[config.mk]
export PLATFORM = asap7
export DESIGN_NAME = mem_port_responder_flat
export DESIGN_NICKNAME = d
export VERILOG_FILES = /design/src/rtl/mem_port_responder_if.sv /design/src/rtl/mem_port_responder.sv /design/src/flat_wrapper.sv
export SDC_FILE = /design/constraint.sdc
export NUM_CORES = 1
export LEC_CHECK = 0
export ABC_AREA = 1
export CORE_UTILIZATION = 60
export CORNER = WC
export CTS_CLUSTER_SIZE = 12
export DETAILED_ROUTE_END_ITERATION = 10
export DONT_BUFFER_PORTS = 1
export PLACE_DENSITY = 0.81
export RECOVER_POWER = 50
export SETUP_SLACK_MARGIN = 40.0
export SLEW_MARGIN = 20
export SYNTH_ARGS = -nofsm -noshare
export SYNTH_HDL_FRONTEND = slang
export SYNTH_SLANG_ARGS = --single-unit
export TNS_END_PERCENT = 30
[constraint.sdc]
# times in ps, capacitances in fF
create_clock -name clk -period 1150 [get_ports clk]
set_input_delay 115 -clock clk [delete_from_list [all_inputs] [get_ports clk]]
set_output_delay 115 -clock clk [all_outputs]
set_load 2 [all_outputs]
[src/rtl/mem_port_responder_if.sv]
// mem_port_responder_if: bundles the CPU fetch port, the CPU load/store port
// and the word-wide backing-memory port seen by mem_port_responder.
// The slave modport is the responder's view; master is the CPU/memory side.
interface mem_port_responder_if;
    // Instruction fetch port
    logic        instr_read;
    logic [31:0] instr_mem_address;
    logic        instr_mem_resp;
    logic [31:0] instr_mem_rdata;

    // Load/store port
    logic        data_read;
    logic        data_write;
    logic [3:0]  data_mbe;
    logic [31:0] data_mem_address;
    logic [31:0] data_mem_wdata;
    logic        data_mem_resp;
    logic [31:0] data_mem_rdata;

    // Backing memory port
    logic        pmem_read;
    logic        pmem_write;
    logic [31:0] pmem_address;
    logic [31:0] pmem_wdata;
    logic [3:0]  pmem_mbe;
    logic [31:0] pmem_rdata;
    logic        pmem_resp;

    modport slave (
        input  instr_read, instr_mem_address,
        output instr_mem_resp, instr_mem_rdata,
        input  data_read, data_write, data_mbe, data_mem_address, data_mem_wdata,
        output data_mem_resp, data_mem_rdata,
        output pmem_read, pmem_write, pmem_address, pmem_wdata, pmem_mbe,
        input  pmem_rdata, pmem_resp
    );

    modport master (
        output instr_read, instr_mem_address,
        input  instr_mem_resp, instr_mem_rdata,
        output data_read, data_write, data_mbe, data_mem_address, data_mem_wdata,
        input  data_mem_resp, data_mem_rdata,
        input  pmem_read, pmem_write, pmem_address, pmem_wdata, pmem_mbe,
        output pmem_rdata, pmem_resp
    );
endinterface

[src/rtl/mem_port_responder.sv]
// mem_port_responder: arbitrates held fetch and load/store requests onto one
// word-wide backing-memory port and returns one-cycle responses with
// registered read data. Every output is a register (Moore style).
// Optional feature: define MEM_PORT_INSTR_HOLD_EN to add a one-entry
// instruction hold register that answers repeated fetches without pmem.
module mem_port_responder (
    input  logic                 clk,
    input  logic                 rst,
    mem_port_responder_if.slave  bus
);
    typedef enum logic [2:0] {
        IDLE   = 3'd0,
        INSTR  = 3'd1,
        DATA   = 3'd2,
        RESP_I = 3'd3,
        RESP_D = 3'd4
`ifdef MEM_PORT_INSTR_HOLD_EN
        , HIT  = 3'd5
`endif
    } state_t;

    state_t      state;
    logic        last_grant_data;

    logic        instr_resp_reg;
    logic [31:0] instr_rdata_reg;
    logic        data_resp_reg;
    logic [31:0] data_rdata_reg;

    logic        pmem_read_reg;
    logic        pmem_write_reg;
    logic [31:0] pmem_address_reg;
    logic [31:0] pmem_wdata_reg;
    logic [3:0]  pmem_mbe_reg;

    logic        instr_pending;
    logic        data_pending;
    logic        grant_data;
    logic        unused_addr_bits;

`ifdef MEM_PORT_INSTR_HOLD_EN
    logic        hold_valid;
    logic [29:0] hold_addr;
    logic [31:0] hold_data;
    logic        hold_hit;
    logic        hold_kill;
`endif

    assign instr_pending = bus.instr_read;
    assign data_pending  = bus.data_read | bus.data_write;

    // Data wins unless a fetch is also pending and data was granted last time.
    assign grant_data = data_pending & (~instr_pending | ~last_grant_data);

    // Byte offsets never reach the word-wide backing port.
    assign unused_addr_bits = ^{bus.instr_mem_address[1:0], bus.data_mem_address[1:0]};

`ifdef MEM_PORT_INSTR_HOLD_EN
    assign hold_hit = hold_valid & (hold_addr == bus.instr_mem_address[31:2]);
`endif

    assign bus.instr_mem_resp  = instr_resp_reg;
    assign bus.instr_mem_rdata = instr_rdata_reg;
    assign bus.data_mem_resp   = data_resp_reg;
    assign bus.data_mem_rdata  = data_rdata_reg;
    assign bus.pmem_read       = pmem_read_reg;
    assign bus.pmem_write      = pmem_write_reg;
    assign bus.pmem_address    = pmem_address_reg;
    assign bus.pmem_wdata      = pmem_wdata_reg;
    assign bus.pmem_mbe        = pmem_mbe_reg;

    // Single FSM: arbitration, backing-port drive and CPU responses, all registered.
    always_ff @(posedge clk or negedge rst) begin
        if (!rst) begin
            state            <= IDLE;
            last_grant_data  <= 1'b0;
            instr_resp_reg   <= 1'b0;
            instr_rdata_reg  <= 32'h0;
            data_resp_reg    <= 1'b0;
            data_rdata_reg   <= 32'h0;
            pmem_read_reg    <= 1'b0;
            pmem_write_reg   <= 1'b0;
            pmem_address_reg <= 32'h0;
            pmem_wdata_reg   <= 32'h0;
            pmem_mbe_reg     <= 4'h0;
`ifdef MEM_PORT_INSTR_HOLD_EN
            hold_valid       <= 1'b0;
            hold_addr        <= 30'h0;
            hold_data        <= 32'h0;
            hold_kill        <= 1'b0;
`endif
        end else begin
            case (state)
                IDLE: begin
                    if (grant_data) begin
                        state            <= DATA;
                        pmem_address_reg <= {bus.data_mem_address[31:2], 2'b00};
                        if (bus.data_write) begin
                            pmem_write_reg <= 1'b1;
                            pmem_wdata_reg <= bus.data_mem_wdata;
                            pmem_mbe_reg   <= bus.data_mbe;
                        end else begin
                            pmem_read_reg  <= 1'b1;
                            pmem_mbe_reg   <= 4'hF;
                        end
                    end else if (instr_pending) begin
`ifdef MEM_PORT_INSTR_HOLD_EN
                        if (hold_hit) begin
                            state           <= HIT;
                            instr_resp_reg  <= 1'b1;
                            instr_rdata_reg <= hold_data;
                        end else
`endif
                        begin
                            state            <= INSTR;
                            pmem_read_reg    <= 1'b1;
                            pmem_mbe_reg     <= 4'hF;
                            pmem_address_reg <= {bus.instr_mem_address[31:2], 2'b00};
                        end
                    end
                end

                INSTR: begin
                    if (bus.pmem_resp) begin
                        state            <= RESP_I;
                        instr_resp_reg   <= 1'b1;
                        instr_rdata_reg  <= bus.pmem_rdata;
                        pmem_read_reg    <= 1'b0;
                        pmem_address_reg <= 32'h0;
                        pmem_mbe_reg     <= 4'h0;
`ifdef MEM_PORT_INSTR_HOLD_EN
                        hold_addr        <= pmem_address_reg[31:2];
                        hold_data        <= bus.pmem_rdata;
`endif
                    end
                end

                DATA: begin
                    if (bus.pmem_resp) begin
                        state         <= RESP_D;
                        data_resp_reg <= 1'b1;
                        if (pmem_read_reg) begin
                            data_rdata_reg <= bus.pmem_rdata;
                        end
                        pmem_read_reg    <= 1'b0;
                        pmem_write_reg   <= 1'b0;
                        pmem_address_reg <= 32'h0;
                        pmem_wdata_reg   <= 32'h0;
                        pmem_mbe_reg     <= 4'h0;
`ifdef MEM_PORT_INSTR_HOLD_EN
                        hold_kill <= pmem_write_reg & hold_valid &
                                     (hold_addr == pmem_address_reg[31:2]);
`endif
                    end
                end

                RESP_I: begin
                    instr_resp_reg  <= 1'b0;
                    last_grant_data <= 1'b0;
                    state           <= IDLE;
`ifdef MEM_PORT_INSTR_HOLD_EN
                    hold_valid      <= 1'b1;
`endif
                end

                RESP_D: begin
                    data_resp_reg   <= 1'b0;
                    last_grant_data <= 1'b1;
                    state           <= IDLE;
`ifdef MEM_PORT_INSTR_HOLD_EN
                    if (hold_kill) begin
                        hold_valid <= 1'b0;
                    end
                    hold_kill <= 1'b0;
`endif
                end

`ifdef MEM_PORT_INSTR_HOLD_EN
                HIT: begin
                    instr_resp_reg  <= 1'b0;
                    last_grant_data <= 1'b0;
                    state           <= IDLE;
                end
`endif

                default: begin
                    state <= IDLE;
                end
            endcase
        end
    end
endmodule

[src/flat_wrapper.sv]
// flat-port wrapper written by rule: the top's interface ports become plain ports
module mem_port_responder_flat 
  (clk, rst, bus_instr_read, bus_instr_mem_address, bus_instr_mem_resp, bus_instr_mem_rdata, bus_data_read, bus_data_write, bus_data_mbe, bus_data_mem_address, bus_data_mem_wdata, bus_data_mem_resp, bus_data_mem_rdata, bus_pmem_read, bus_pmem_write, bus_pmem_address, bus_pmem_wdata, bus_pmem_mbe, bus_pmem_rdata, bus_pmem_resp);
  mem_port_responder_if bus_i ();
  input  logic clk;
  input  logic rst;
  input wire logic [$bits(bus_i.instr_read)-1:0] bus_instr_read;
  input wire logic [$bits(bus_i.instr_mem_address)-1:0] bus_instr_mem_address;
  output wire logic [$bits(bus_i.instr_mem_resp)-1:0] bus_instr_mem_resp;
  output wire logic [$bits(bus_i.instr_mem_rdata)-1:0] bus_instr_mem_rdata;
  input wire logic [$bits(bus_i.data_read)-1:0] bus_data_read;
  input wire logic [$bits(bus_i.data_write)-1:0] bus_data_write;
  input wire logic [$bits(bus_i.data_mbe)-1:0] bus_data_mbe;
  input wire logic [$bits(bus_i.data_mem_address)-1:0] bus_data_mem_address;
  input wire logic [$bits(bus_i.data_mem_wdata)-1:0] bus_data_mem_wdata;
  output wire logic [$bits(bus_i.data_mem_resp)-1:0] bus_data_mem_resp;
  output wire logic [$bits(bus_i.data_mem_rdata)-1:0] bus_data_mem_rdata;
  output wire logic [$bits(bus_i.pmem_read)-1:0] bus_pmem_read;
  output wire logic [$bits(bus_i.pmem_write)-1:0] bus_pmem_write;
  output wire logic [$bits(bus_i.pmem_address)-1:0] bus_pmem_address;
  output wire logic [$bits(bus_i.pmem_wdata)-1:0] bus_pmem_wdata;
  output wire logic [$bits(bus_i.pmem_mbe)-1:0] bus_pmem_mbe;
  input wire logic [$bits(bus_i.pmem_rdata)-1:0] bus_pmem_rdata;
  input wire logic [$bits(bus_i.pmem_resp)-1:0] bus_pmem_resp;
  assign bus_i.instr_read = bus_instr_read;
  assign bus_i.instr_mem_address = bus_instr_mem_address;
  assign bus_instr_mem_resp = bus_i.instr_mem_resp;
  assign bus_instr_mem_rdata = bus_i.instr_mem_rdata;
  assign bus_i.data_read = bus_data_read;
  assign bus_i.data_write = bus_data_write;
  assign bus_i.data_mbe = bus_data_mbe;
  assign bus_i.data_mem_address = bus_data_mem_address;
  assign bus_i.data_mem_wdata = bus_data_mem_wdata;
  assign bus_data_mem_resp = bus_i.data_mem_resp;
  assign bus_data_mem_rdata = bus_i.data_mem_rdata;
  assign bus_pmem_read = bus_i.pmem_read;
  assign bus_pmem_write = bus_i.pmem_write;
  assign bus_pmem_address = bus_i.pmem_address;
  assign bus_pmem_wdata = bus_i.pmem_wdata;
  assign bus_pmem_mbe = bus_i.pmem_mbe;
  assign bus_i.pmem_rdata = bus_pmem_rdata;
  assign bus_i.pmem_resp = bus_pmem_resp;
  mem_port_responder u_core (.clk(clk), .rst(rst), .bus(bus_i));
endmodule
==> flow_metrics.py, run 1 <==
metrics = {
    "clock_tree": {
        "clk_path_buf_depth": 2,
        "cts.sinks": 138,
        "hold_buffers": 125,
        "path_clk_slew_ps": 22,
        "cts_tree": "built",
        "cts_buffers": 17,
        "clk_latency_ps": 121,
        "cts_root_buf": "BUFx4",
        "postCtsSetupRepairBufs": 0,
        "htreeDepth": 4,
    },
    "die": {
        "ios": 274,
        "rows": 47,
        "core_um2": 162.4,
        "fp.dieW_um": 14.83,
        "die_h_um": 14.83,
        "start_util_pct": 60.81,
        "die-area_um2": 219.9,
    },
    "finish": {
        "drive_gt1_share_pct": 20.13,
        "area_growth_pct": 20.64,
        "nets": 1065,
        "antenna-diode-count": 0,
    },
    "synth": {
        "ys_types": 28,
        "ys_top_cells_by_count": "INVx1, DFFASRHQNx1, OAI21x1, AO21x1, NOR2x1",
        "async_flop_share_pct": 100.0,
        "yosys.area.top_type_share_pct": 52.97,
        "synth.most_common_cell": "INVx1",
        "yosysTopAreaCell": "DFFASRHQNx1",
        "postSynthCellCount": 669,
        "ys_ff_latch": 138,
        "synth.avg_cell_area_um2": 0.1476,
        "synth_area_um2": 98.77,
        "synthTopCellsByArea": "DFFASRHQNx1, OAI21x1, INVx1",
        "synth-main-ff-cell": "DFFASRHQNx1",
        "seq_area_frac_synth_pct": 52.97,
        "ys_warn_count": 1,
    },
    "global_route": {
        "groute.usage.overall_pct": 11.77,
        "grt_pass1_vias": 6659,
        "grt_max_degree": 139,
        "grt_first_pass_wirelength_mm": 3.356,
        "overflow": 0,
    },
    "route": {
        "avgViaCountPerCell": 6.832,
        "firstDrtPassIters": 4,
        "drc_errors": 0,
        "detail-route-antenna-nets": 0,
        "wl_mm": 2.196,
        "num_vias": 7057,
        "routedWlPerCell_um": 2.126,
        "drt_iter0_drc": 264,
    },
    "hold_path": {
        "whs_path_depth": 2,
        "hold_end": "u_core.bus.instr_mem_rdata[26]$_DFFE_PN0P_",
        "worstHoldStart": "bus_pmem_rdata[26]",
        "worstHoldPathType": "in2reg",
    },
    "timing": {
        "setup_ws_ps": 522.3,
        "finalSetupViolations": 0,
        "slew_viol_final": 111,
        "tightest_slew_ps": 376.8,
        "hold_violations": 0,
        "rsz0062_at_grt": "no",
        "tns_ps": 0,
        "min_period_ps": 627.7,
        "max_slew_margin_pct": -17.75,
        "finalCritPeriodShare_pct": 54.58,
        "clock_skew_ps": 7.590,
        "fmax_mhz": 1593,
    },
    "power_and_ir_drop": {
        "p_clk_share_pct": 18.7,
        "p_comb_share_pct": 45.2,
        "p_leak_nw": 1065,
        "swShare_pct": 41.71,
        "finalPower_mw": 0.5700,
        "power.internal_mw": 0.3312,
        "peakVddDrop_mv": 2.000,
        "power_density_mw_per_mm2": 4784,
        "switching_power_mw": 0.2378,
        "p_seq_share_pct": 36.1,
    },
    "worst_setup_path": {
        "end_kind": "flip-flop",
        "crit_family": "buffers and inverters",
        "crit_fanout": 23,
        "ff2ff_path_depth": 8,
        "path_cells": "NAND2x1 > NOR2x2 > INVx4 > NOR2x1 > BUFx2 > AOI22x1 > BUFx2 > OAI21x1",
        "r2r-end": "u_core.bus.pmem_address[5]$_DFFE_PN0P_",
        "cpMostUsedCell": "BUFx2",
        "r2r_start": "u_core.state[0]$_DFFE_PN0P_",
        "cpPeakStageDelay_ps": 129,
        "slowest_stage": "BUFx2",
        "start_kind": "flip-flop",
        "cp.arrival_ps": 708,
        "worst_ep_required_time_ps": 1231,
        "critPathKind": "reg2reg",
        "rrSetupSlack_ps": 522,
        "worst-path-buf-inv": 3,
    },
    "placed_design": {
        "dp_slack_ps": 524.8,
        "gp_congestion": 0.5782,
        "portBuffers": 0,
        "hpwl_mm": 1.455,
    },
    "run": {
        "drv_cap": 0,
    },
    "run_status": {
        "status": "finished with violations",
        "violations": "max-slew violations",
    },
}
-- area by class of cell --
cell class              instances  area [um^2]
clock buffers                  23        4.301
clock inverters                 8       0.7144
fillers                       706        43.26
inverters                     153        6.765
multi-input cells             333        34.89
flip-flops and latches        138        52.31
well taps                      94        2.741
tie cells                     140        6.124
repair buffers                144        11.30
-- metal layers --
layer	routed length, um	track usage (%)	part of all wire [%]
M7	0	0	0
M6	0	0	0
M5	169	5.632	7.7
M4	335	6.011	15
M3	1073	23.16	49
M2	617	23.47	28
-- stage by stage --
stage	util [%]	hold slack, ps	std cells	cell area (um^2)
after global placement	63.79	81.30	867	103.6
final	73.36	15.68	1033	119.1
after global routing	73.36	8.190	1033	119.1
after floorplan	-	79.28	807	104.8
after detailed placement	64.06	82.30	869	104.0
after CTS	72.83	2.210	1025	118.3
-- cell usage in the layout (no fill, tap or decap), types with 2 or more instances in the layout --
cell type    Yosys  layout
OAI21x1        106     106
AOI21x1          2       2
BUFx2           24     139
INVx2            3       2
AND2x2           3       3
BUFx10           0      23
DFFASRHQNx1    138     138
AO21x1          72      71
NOR2x1          38      38
TIELOx1          1       2
NOR2x2           3       3
AOI22x1         30      30
NAND2x1         36      37
INVx3            0       2
INVx1          149     150
INVx4            1       5
AND3x1          35      35
TIEHIx1          1     138
-- power groups by stage --
stage | logic (mW) | registers, mW | clock network, mW
detailed placement | 0.234 | 0.207 | 0
finish | 0.258 | 0.206 | 0.106
CTS | 0.251 | 0.205 | 0.107
global route | 0.271 | 0.208 | 0.111
global placement | 0.229 | 0.206 | 0
floorplan | 0.230 | 0.203 | 0
-- worst register-to-register path: cells and delay by family, from the launching register on --
kind | cells | stage delay [ps]
buf+inv | 3 | 202
simple gates | 3 | 184
flops | 1 | 127
compound gates | 2 | 75
-- kinds of logic (layout without fill, tap and decap cells) --
kind of cell           count (synthesis)  count (layout)  share of synthesized area, %
flip-flops                           138             138                         52.97
AND/OR/NAND/NOR                      121             121                         11.51
AO/OA/AOI/OAI                        212             212                         23.86
buffers and inverters                196             328                         11.57
other                                  2             140                       0.08857
-- how the worst max path moves through the flow --
| stage | start | to | slack, ps | depth (start not counted) |
|---|---|---|---|---|
| 4_1_cts | u_core.state[1]$_DFFE_PN0P_ | u_core.bus.pmem_address[5]$_DFFE_PN0P_ | 522 | 6 |
| 3_3_place_gp | u_core.state[1]$_DFFE_PN0P_ | u_core.bus.pmem_mbe[2]$_DFFE_PN0P_ | 537 | 6 |
| 2_1_floorplan | u_core.state[0]$_DFFE_PN0P_ | u_core.bus.pmem_address[22]$_DFFE_PN0P_ | 717 | 8 |
| 6_report | u_core.state[0]$_DFFE_PN0P_ | u_core.bus.pmem_address[5]$_DFFE_PN0P_ | 522 | 8 |
| 5_1_grt | u_core.state[1]$_DFFE_PN0P_ | u_core.bus.pmem_address[3]$_DFFE_PN0P_ | 496 | 6 |
| 3_5_place_dp | u_core.state[1]$_DFFE_PN0P_ | u_core.bus.pmem_address[5]$_DFFE_PN0P_ | 525 | 6 |
Power figures use the tool's default switching activity.
==> run 2, diff against run 1 <==
- CORE_UTILIZATION: 60 -> 57
- clock period: 1150 -> 520 ps (I/O delays scaled with it)
==> flow_metrics.py, run 2 (synthesis results as in run 1) <==
metrics = {
    "run_status": {
        "status": "finished with violations",
        "violations": "negative hold slack, max-slew violations",
    },
    "route": {
        "num_vias": 8695,
        "firstDrtPassIters": 4,
        "drc_errors": 0,
        "detail-route-antenna-nets": 0,
        "top_layer": "M5",
        "wl_m2_um": 733,
        "avgViaCountPerCell": 6.592,
        "wl_m4_um": 414,
        "m3_length_mm": 1.574,
        "drt_iter0_drc": 217,
        "wl_mm": 2.897,
        "routedWlPerCell_um": 2.196,
    },
    "die": {
        "die_h_um": 15.16,
        "die-area_um2": 229.9,
        "start_util_pct": 58.08,
        "ios": 274,
        "core_um2": 170.1,
        "rows": 48,
        "fp.dieW_um": 15.16,
    },
    "placed_design": {
        "hpwl_mm": 1.473,
        "post_dp_cell_area_um2": 104.9,
        "dp_slack_ps": 50.52,
        "portBuffers": 0,
        "dp.cells": 877,
        "gp_congestion": 0.5789,
    },
    "finish": {
        "area_growth_pct": 42.15,
        "fin_area_um2": 140.4,
        "nets": 1348,
        "instances_no_fill": 1319,
        "final_cell_mix": "BUFx2, INVx1, DFFASRHQNx1, TIEHIx1, OAI21x1",
        "drive_gt1_share_pct": 38.76,
        "antenna-diode-count": 0,
        "layout_commonest_cell": "BUFx2",
    },
    "timing": {
        "min_period_ps": 474.2,
        "setup_ws_ps": 45.76,
        "slew_viol_final": 113,
        "rsz0062_at_grt": "yes",
        "clock_skew_ps": 7.672,
        "hold_violations": 10,
        "max_slew_margin_pct": -17.09,
        "fmax_mhz": 2109,
        "tightest_slew_ps": 374.7,
        "tns_ps": 0,
        "finalCritPeriodShare_pct": 91.20,
        "finalSetupViolations": 0,
        "whs_ps": -38.94,
    },
    "run": {
        "drv_cap": 0,
    },
    "clock_tree": {
        "clk_path_buf_depth": 2,
        "cts_root_buf": "BUFx4",
        "path_clk_slew_ps": 23,
        "cts_buffers": 17,
        "cts_tree": "built",
        "cts.sinks": 138,
        "htreeDepth": 4,
        "clk_latency_ps": 122,
    },
    "hold_path": {
        "worstHoldPathType": "in2reg",
    },
    "worst_setup_path": {
        "cp.arrival_ps": 563,
        "end_kind": "flip-flop",
        "critPathKind": "reg2reg",
        "crit_fanout": 32,
        "worst_ep_required_time_ps": 609,
        "start_kind": "flip-flop",
    },
    "power_and_ir_drop": {
        "switching_power_mw": 0.5845,
        "p_clk_share_pct": 17.6,
        "power_density_mw_per_mm2": 9908,
        "power.internal_mw": 0.8052,
        "peakVddDrop_mv": 3.855,
        "p_comb_share_pct": 49.6,
        "p_leak_nw": 1402,
        "finalPower_mw": 1.391,
        "p_seq_share_pct": 32.7,
        "swShare_pct": 42.02,
    },
    "global_route": {
        "overflow": 0,
        "groute.usage.overall_pct": 11.98,
        "grt_max_degree": 139,
        "grt_first_pass_wirelength_mm": 3.532,
        "grt_pass1_vias": 7075,
    },
}
## run 2: cell count changes in the layout (fill, tap and decap cells not counted), moves of 2 or more
cell | before | now
BUFx2 | 139 | 416
BUFx3 | 0 | 4
BUFx6f | 1 | 4
INVx4 | 5 | 2
INVx5 | 1 | 4
CKINVDCx5p33 | 0 | 2
## run 2: final timing paths
kind / slack (ps) / cells after the start / startpoint / endpoint
hold / removal: -39 / 3 / bus_data_mem_address[20] / u_core.bus.pmem_address[20]$_DFFE_PN0P_
setup / recovery: 46 / 6 / u_core.state[0]$_DFFE_PN0P_ / u_core.bus.instr_mem_rdata[23]$_DFFE_PN0P_
max in group asynchronous: 194 / 6 / rst / u_core.bus.instr_mem_rdata[26]$_DFFE_PN0P_
min in group asynchronous: 47 / 5 / rst / u_core.bus.pmem_address[14]$_DFFE_PN0P_
hold reg to reg: 85 / 1 / u_core.bus.pmem_write$_DFFE_PN0P_ / u_core.bus.pmem_write$_DFFE_PN0P_
setup reg to reg: 46 / 6 / u_core.state[0]$_DFFE_PN0P_ / u_core.bus.instr_mem_rdata[23]$_DFFE_PN0P_
## run 2: power by group through the flow
stage | Combinational [mW] | Clock, mW | Sequential [mW]
floorplan | 0.509 | 0 | 0.449
global placement | 0.519 | 0 | 0.453
detailed placement | 0.531 | 0 | 0.455
CTS | 0.623 | 0.245 | 0.450
global route | 0.717 | 0.254 | 0.460
finish | 0.690 | 0.245 | 0.455
## run 2: routing by layer
metal  track usage [%]  vias up
M1                   -     3044
M7                   0        -
M3               24.67      965
M6                   0        0
M5               5.117        0
M2               24.00     4497
M4               5.210      189
## run 2: timing repair
action,4_1_cts,5_1_grt
endpoints found under the setup margin,0,19
setup buffers,0,3
hold buffers,184,221
endpoints found under the hold margin,274,133
## run 2: area by class of cell
cell class | count | area (um^2)
Tie cell | 140 | 6.124
Clock buffer | 22 | 4.257
Multi-Input combinational cell | 333 | 34.95
Clock inverter | 10 | 1.356
Inverter | 153 | 6.765
Tap cell | 96 | 2.799
Sequential cell | 138 | 52.31
Timing Repair Buffer | 427 | 31.83
Fill cell | 550 | 29.67
## run 2: critical path, cell delays in order, from the launching register on
cell and delay, ps:
DFFASRHQNx1 107, BUFx2 55, NOR3x2 33, BUFx2 111, AND3x1 71, BUFx2 30
AO21x1 22
## run 2: stage by stage
stage | hold WS (ps) | util (%)
3_3_place_gp | 27.63 | 61.44
5_1_grt | -43.46 | 82.55
4_1_cts | -71.35 | 72.93
2_1_floorplan | 23.75 | -
3_5_place_dp | 27.00 | 61.68
6_report | -38.94 | 82.55
==> run 3, diff against run 2 <==
- HOLD_SLACK_MARGIN: unset -> 12.0
- TNS_END_PERCENT: 30 -> 5
==> flow_metrics.py, run 3 (synthesis results as in run 1) <==
metrics = {
    "route": {
        "num_vias": 8794,
        "firstDrtPassIters": 4,
        "wl_mm": 2.910,
        "drt_iter0_drc": 303,
        "routedWlPerCell_um": 2.213,
        "m3_length_mm": 1.559,
        "drc_errors": 0,
        "detail-route-antenna-nets": 0,
        "wl_m2_um": 736,
        "avgViaCountPerCell": 6.687,
        "wl_m4_um": 424,
    },
    "timing": {
        "hold_violations": 27,
        "min_period_ps": 474.8,
        "finalCritPeriodShare_pct": 91.30,
        "finalSetupViolations": 0,
        "fmax_mhz": 2106,
        "rsz0062_at_grt": "no",
        "max_slew_margin_pct": -9.768,
        "clock_skew_ps": 8.997,
        "whs_ps": -39.76,
        "tightest_slew_ps": 351.3,
        "tns_ps": 0,
        "slew_viol_final": 101,
    },
    "power_and_ir_drop": {
        "peakVddDrop_mv": 4.271,
        "swShare_pct": 42.03,
        "power_density_mw_per_mm2": 9954,
        "power.internal_mw": 0.8059,
        "switching_power_mw": 0.5854,
        "p_clk_share_pct": 17.7,
        "p_comb_share_pct": 49.6,
        "p_seq_share_pct": 32.8,
        "finalPower_mw": 1.393,
        "p_leak_nw": 1360,
    },
    "die": {
        "die_h_um": 15.16,
        "ios": 274,
        "rows": 48,
        "core_um2": 170.1,
        "die-area_um2": 229.9,
        "start_util_pct": 58.08,
        "fp.dieW_um": 15.16,
    },
    "run_status": {
        "violations": "negative hold slack, max-slew violations",
        "status": "finished with violations",
    },
    "worst_setup_path": {
        "worst_ep_required_time_ps": 606,
        "critPathKind": "reg2reg",
        "cp.arrival_ps": 561,
        "critPathLaunch": "u_core.state[2]$_DFFE_PN0P_",
        "r2r_start": "u_core.state[2]$_DFFE_PN0P_",
        "r2r-end": "u_core.bus.pmem_address[4]$_DFFE_PN0P_",
        "ff2ff_path_depth": 7,
        "start_kind": "flip-flop",
        "rrSetupSlack_ps": 45,
        "crit_fanout": 15,
        "end_kind": "flip-flop",
        "worstSetupEndpoint": "u_core.bus.pmem_address[4]$_DFFE_PN0P_",
    },
    "global_route": {
        "overflow": 0,
        "grt.m4_usage_pct": 5.348,
        "use_m2_pct": 24.08,
        "grt_max_degree": 99,
        "grt_pass1_vias": 7075,
        "groute.usage.overall_pct": 12.00,
        "grtUsagem3_pct": 24.60,
        "busiest_layer": "M3",
        "grt_first_pass_wirelength_mm": 3.543,
    },
    "clock_tree": {
        "clk_latency_ps": 123,
        "cts_root_buf": "BUFx4",
        "htreeDepth": 4,
        "clk_path_buf_depth": 2,
        "path_clk_slew_ps": 23,
        "cts_tree": "built",
        "cts_buffers": 17,
        "cts.sinks": 138,
    },
    "run": {
        "drv_cap": 0,
    },
    "hold_path": {
        "worstHoldPathType": "in2reg",
    },
    "placed_design": {
        "hpwl_mm": 1.473,
        "gp_congestion": 0.5789,
        "portBuffers": 0,
    },
    "finish": {
        "nets": 1344,
        "area_growth_pct": 41.66,
        "antenna-diode-count": 0,
        "fillers": 572,
        "final_cell_mix": "BUFx2, INVx1, DFFASRHQNx1, TIEHIx1, OAI21x1",
        "drive_gt1_share_pct": 38.47,
        "layout_commonest_cell": "BUFx2",
    },
}
==> run 3: cell count changes in the layout (fill, tap and decap cells not counted), sizes merged <==
| cell | previous run | this run |
|---|---|---|
| BUF | 449 | 445 |
==> run 3: worst max-delay path: stages (launching register included) <==
cell	delay [ps]
DFFASRHQNx1	108
BUFx2	48
INVx2	19
NOR3x1	35
OAI21x1	60
NAND3x2	71
BUFx6f	64
OAI21x1	25
==> run 3: worst min path at each step <==
stage	depth (start not counted)	slack, ps	startpoint	endpoint
final	3	-40	bus_instr_mem_address[6]	u_core.bus.pmem_address[6]$_DFFE_PN0P_
after global routing	3	-47	bus_instr_mem_address[7]	u_core.bus.pmem_address[7]$_DFFE_PN0P_
after CTS	2	-71	bus_data_mem_address[31]	u_core.bus.pmem_address[31]$_DFFE_PN0P_
after detailed placement	0	27	rst	u_core.bus.pmem_address[13]$_DFFE_PN0P_
after global placement	0	28	rst	u_core.bus.pmem_address[17]$_DFFE_PN0P_
after floorplan	0	24	rst	u_core.bus.data_mem_rdata[0]$_DFFE_PN0P_
==> run 3: power by group through the flow <==
| stage | logic [mW] | clock network (mW) | registers (mW) |
|---|---|---|---|
| global placement | 0.519 | 0 | 0.453 |
| global route | 0.718 | 0.255 | 0.460 |
| finish | 0.691 | 0.246 | 0.456 |
| floorplan | 0.509 | 0 | 0.449 |
| detailed placement | 0.531 | 0 | 0.455 |
| CTS | 0.621 | 0.245 | 0.450 |
==> run 3: what timing repair did <==
item,4_1_cts,5_1_grt
hold buffers,184,220
setup buffers,0,1
hold endpoints to repair,274,147
setup endpoints to repair,0,17
==> run 3: layer usage <==
metal,share of wire [%],vias up
M1,-,3037
M3,54,981
M6,0,0
M4,15,209
M5,6.5,0
M7,0,-
M2,25,4567
==> run 3: area by class of cell <==
| type | count | area, um^2 | area share (%) |
|---|---|---|---|
| flip-flops and latches | 138 | 52.31 | 37.39 |
| multi-input cells | 333 | 34.76 | 24.84 |
| repair buffers | 423 | 31.52 | 22.53 |
| inverters | 153 | 6.780 | 4.846 |
| tie cells | 140 | 6.124 | 4.377 |
| clock buffers | 22 | 4.257 | 3.043 |
| well taps | 96 | 2.799 | 2.001 |
| clock inverters | 10 | 1.356 | 0.9692 |
==> run 3: through the flow <==
step                cells  util [%]  instance area (um^2)  hold WS (ps)  setup WS (ps)
finish               1315     82.27                 139.9        -39.76          45.25
global route         1315     82.27                 139.9        -46.61          37.47
CTS                  1093     72.97                 124.1        -71.35          46.25
detailed placement    877     61.68                 104.9         27.00          50.52
global placement      875     61.44                 104.5         27.63          48.21
floorplan             807         -                 104.8         23.75          86.51
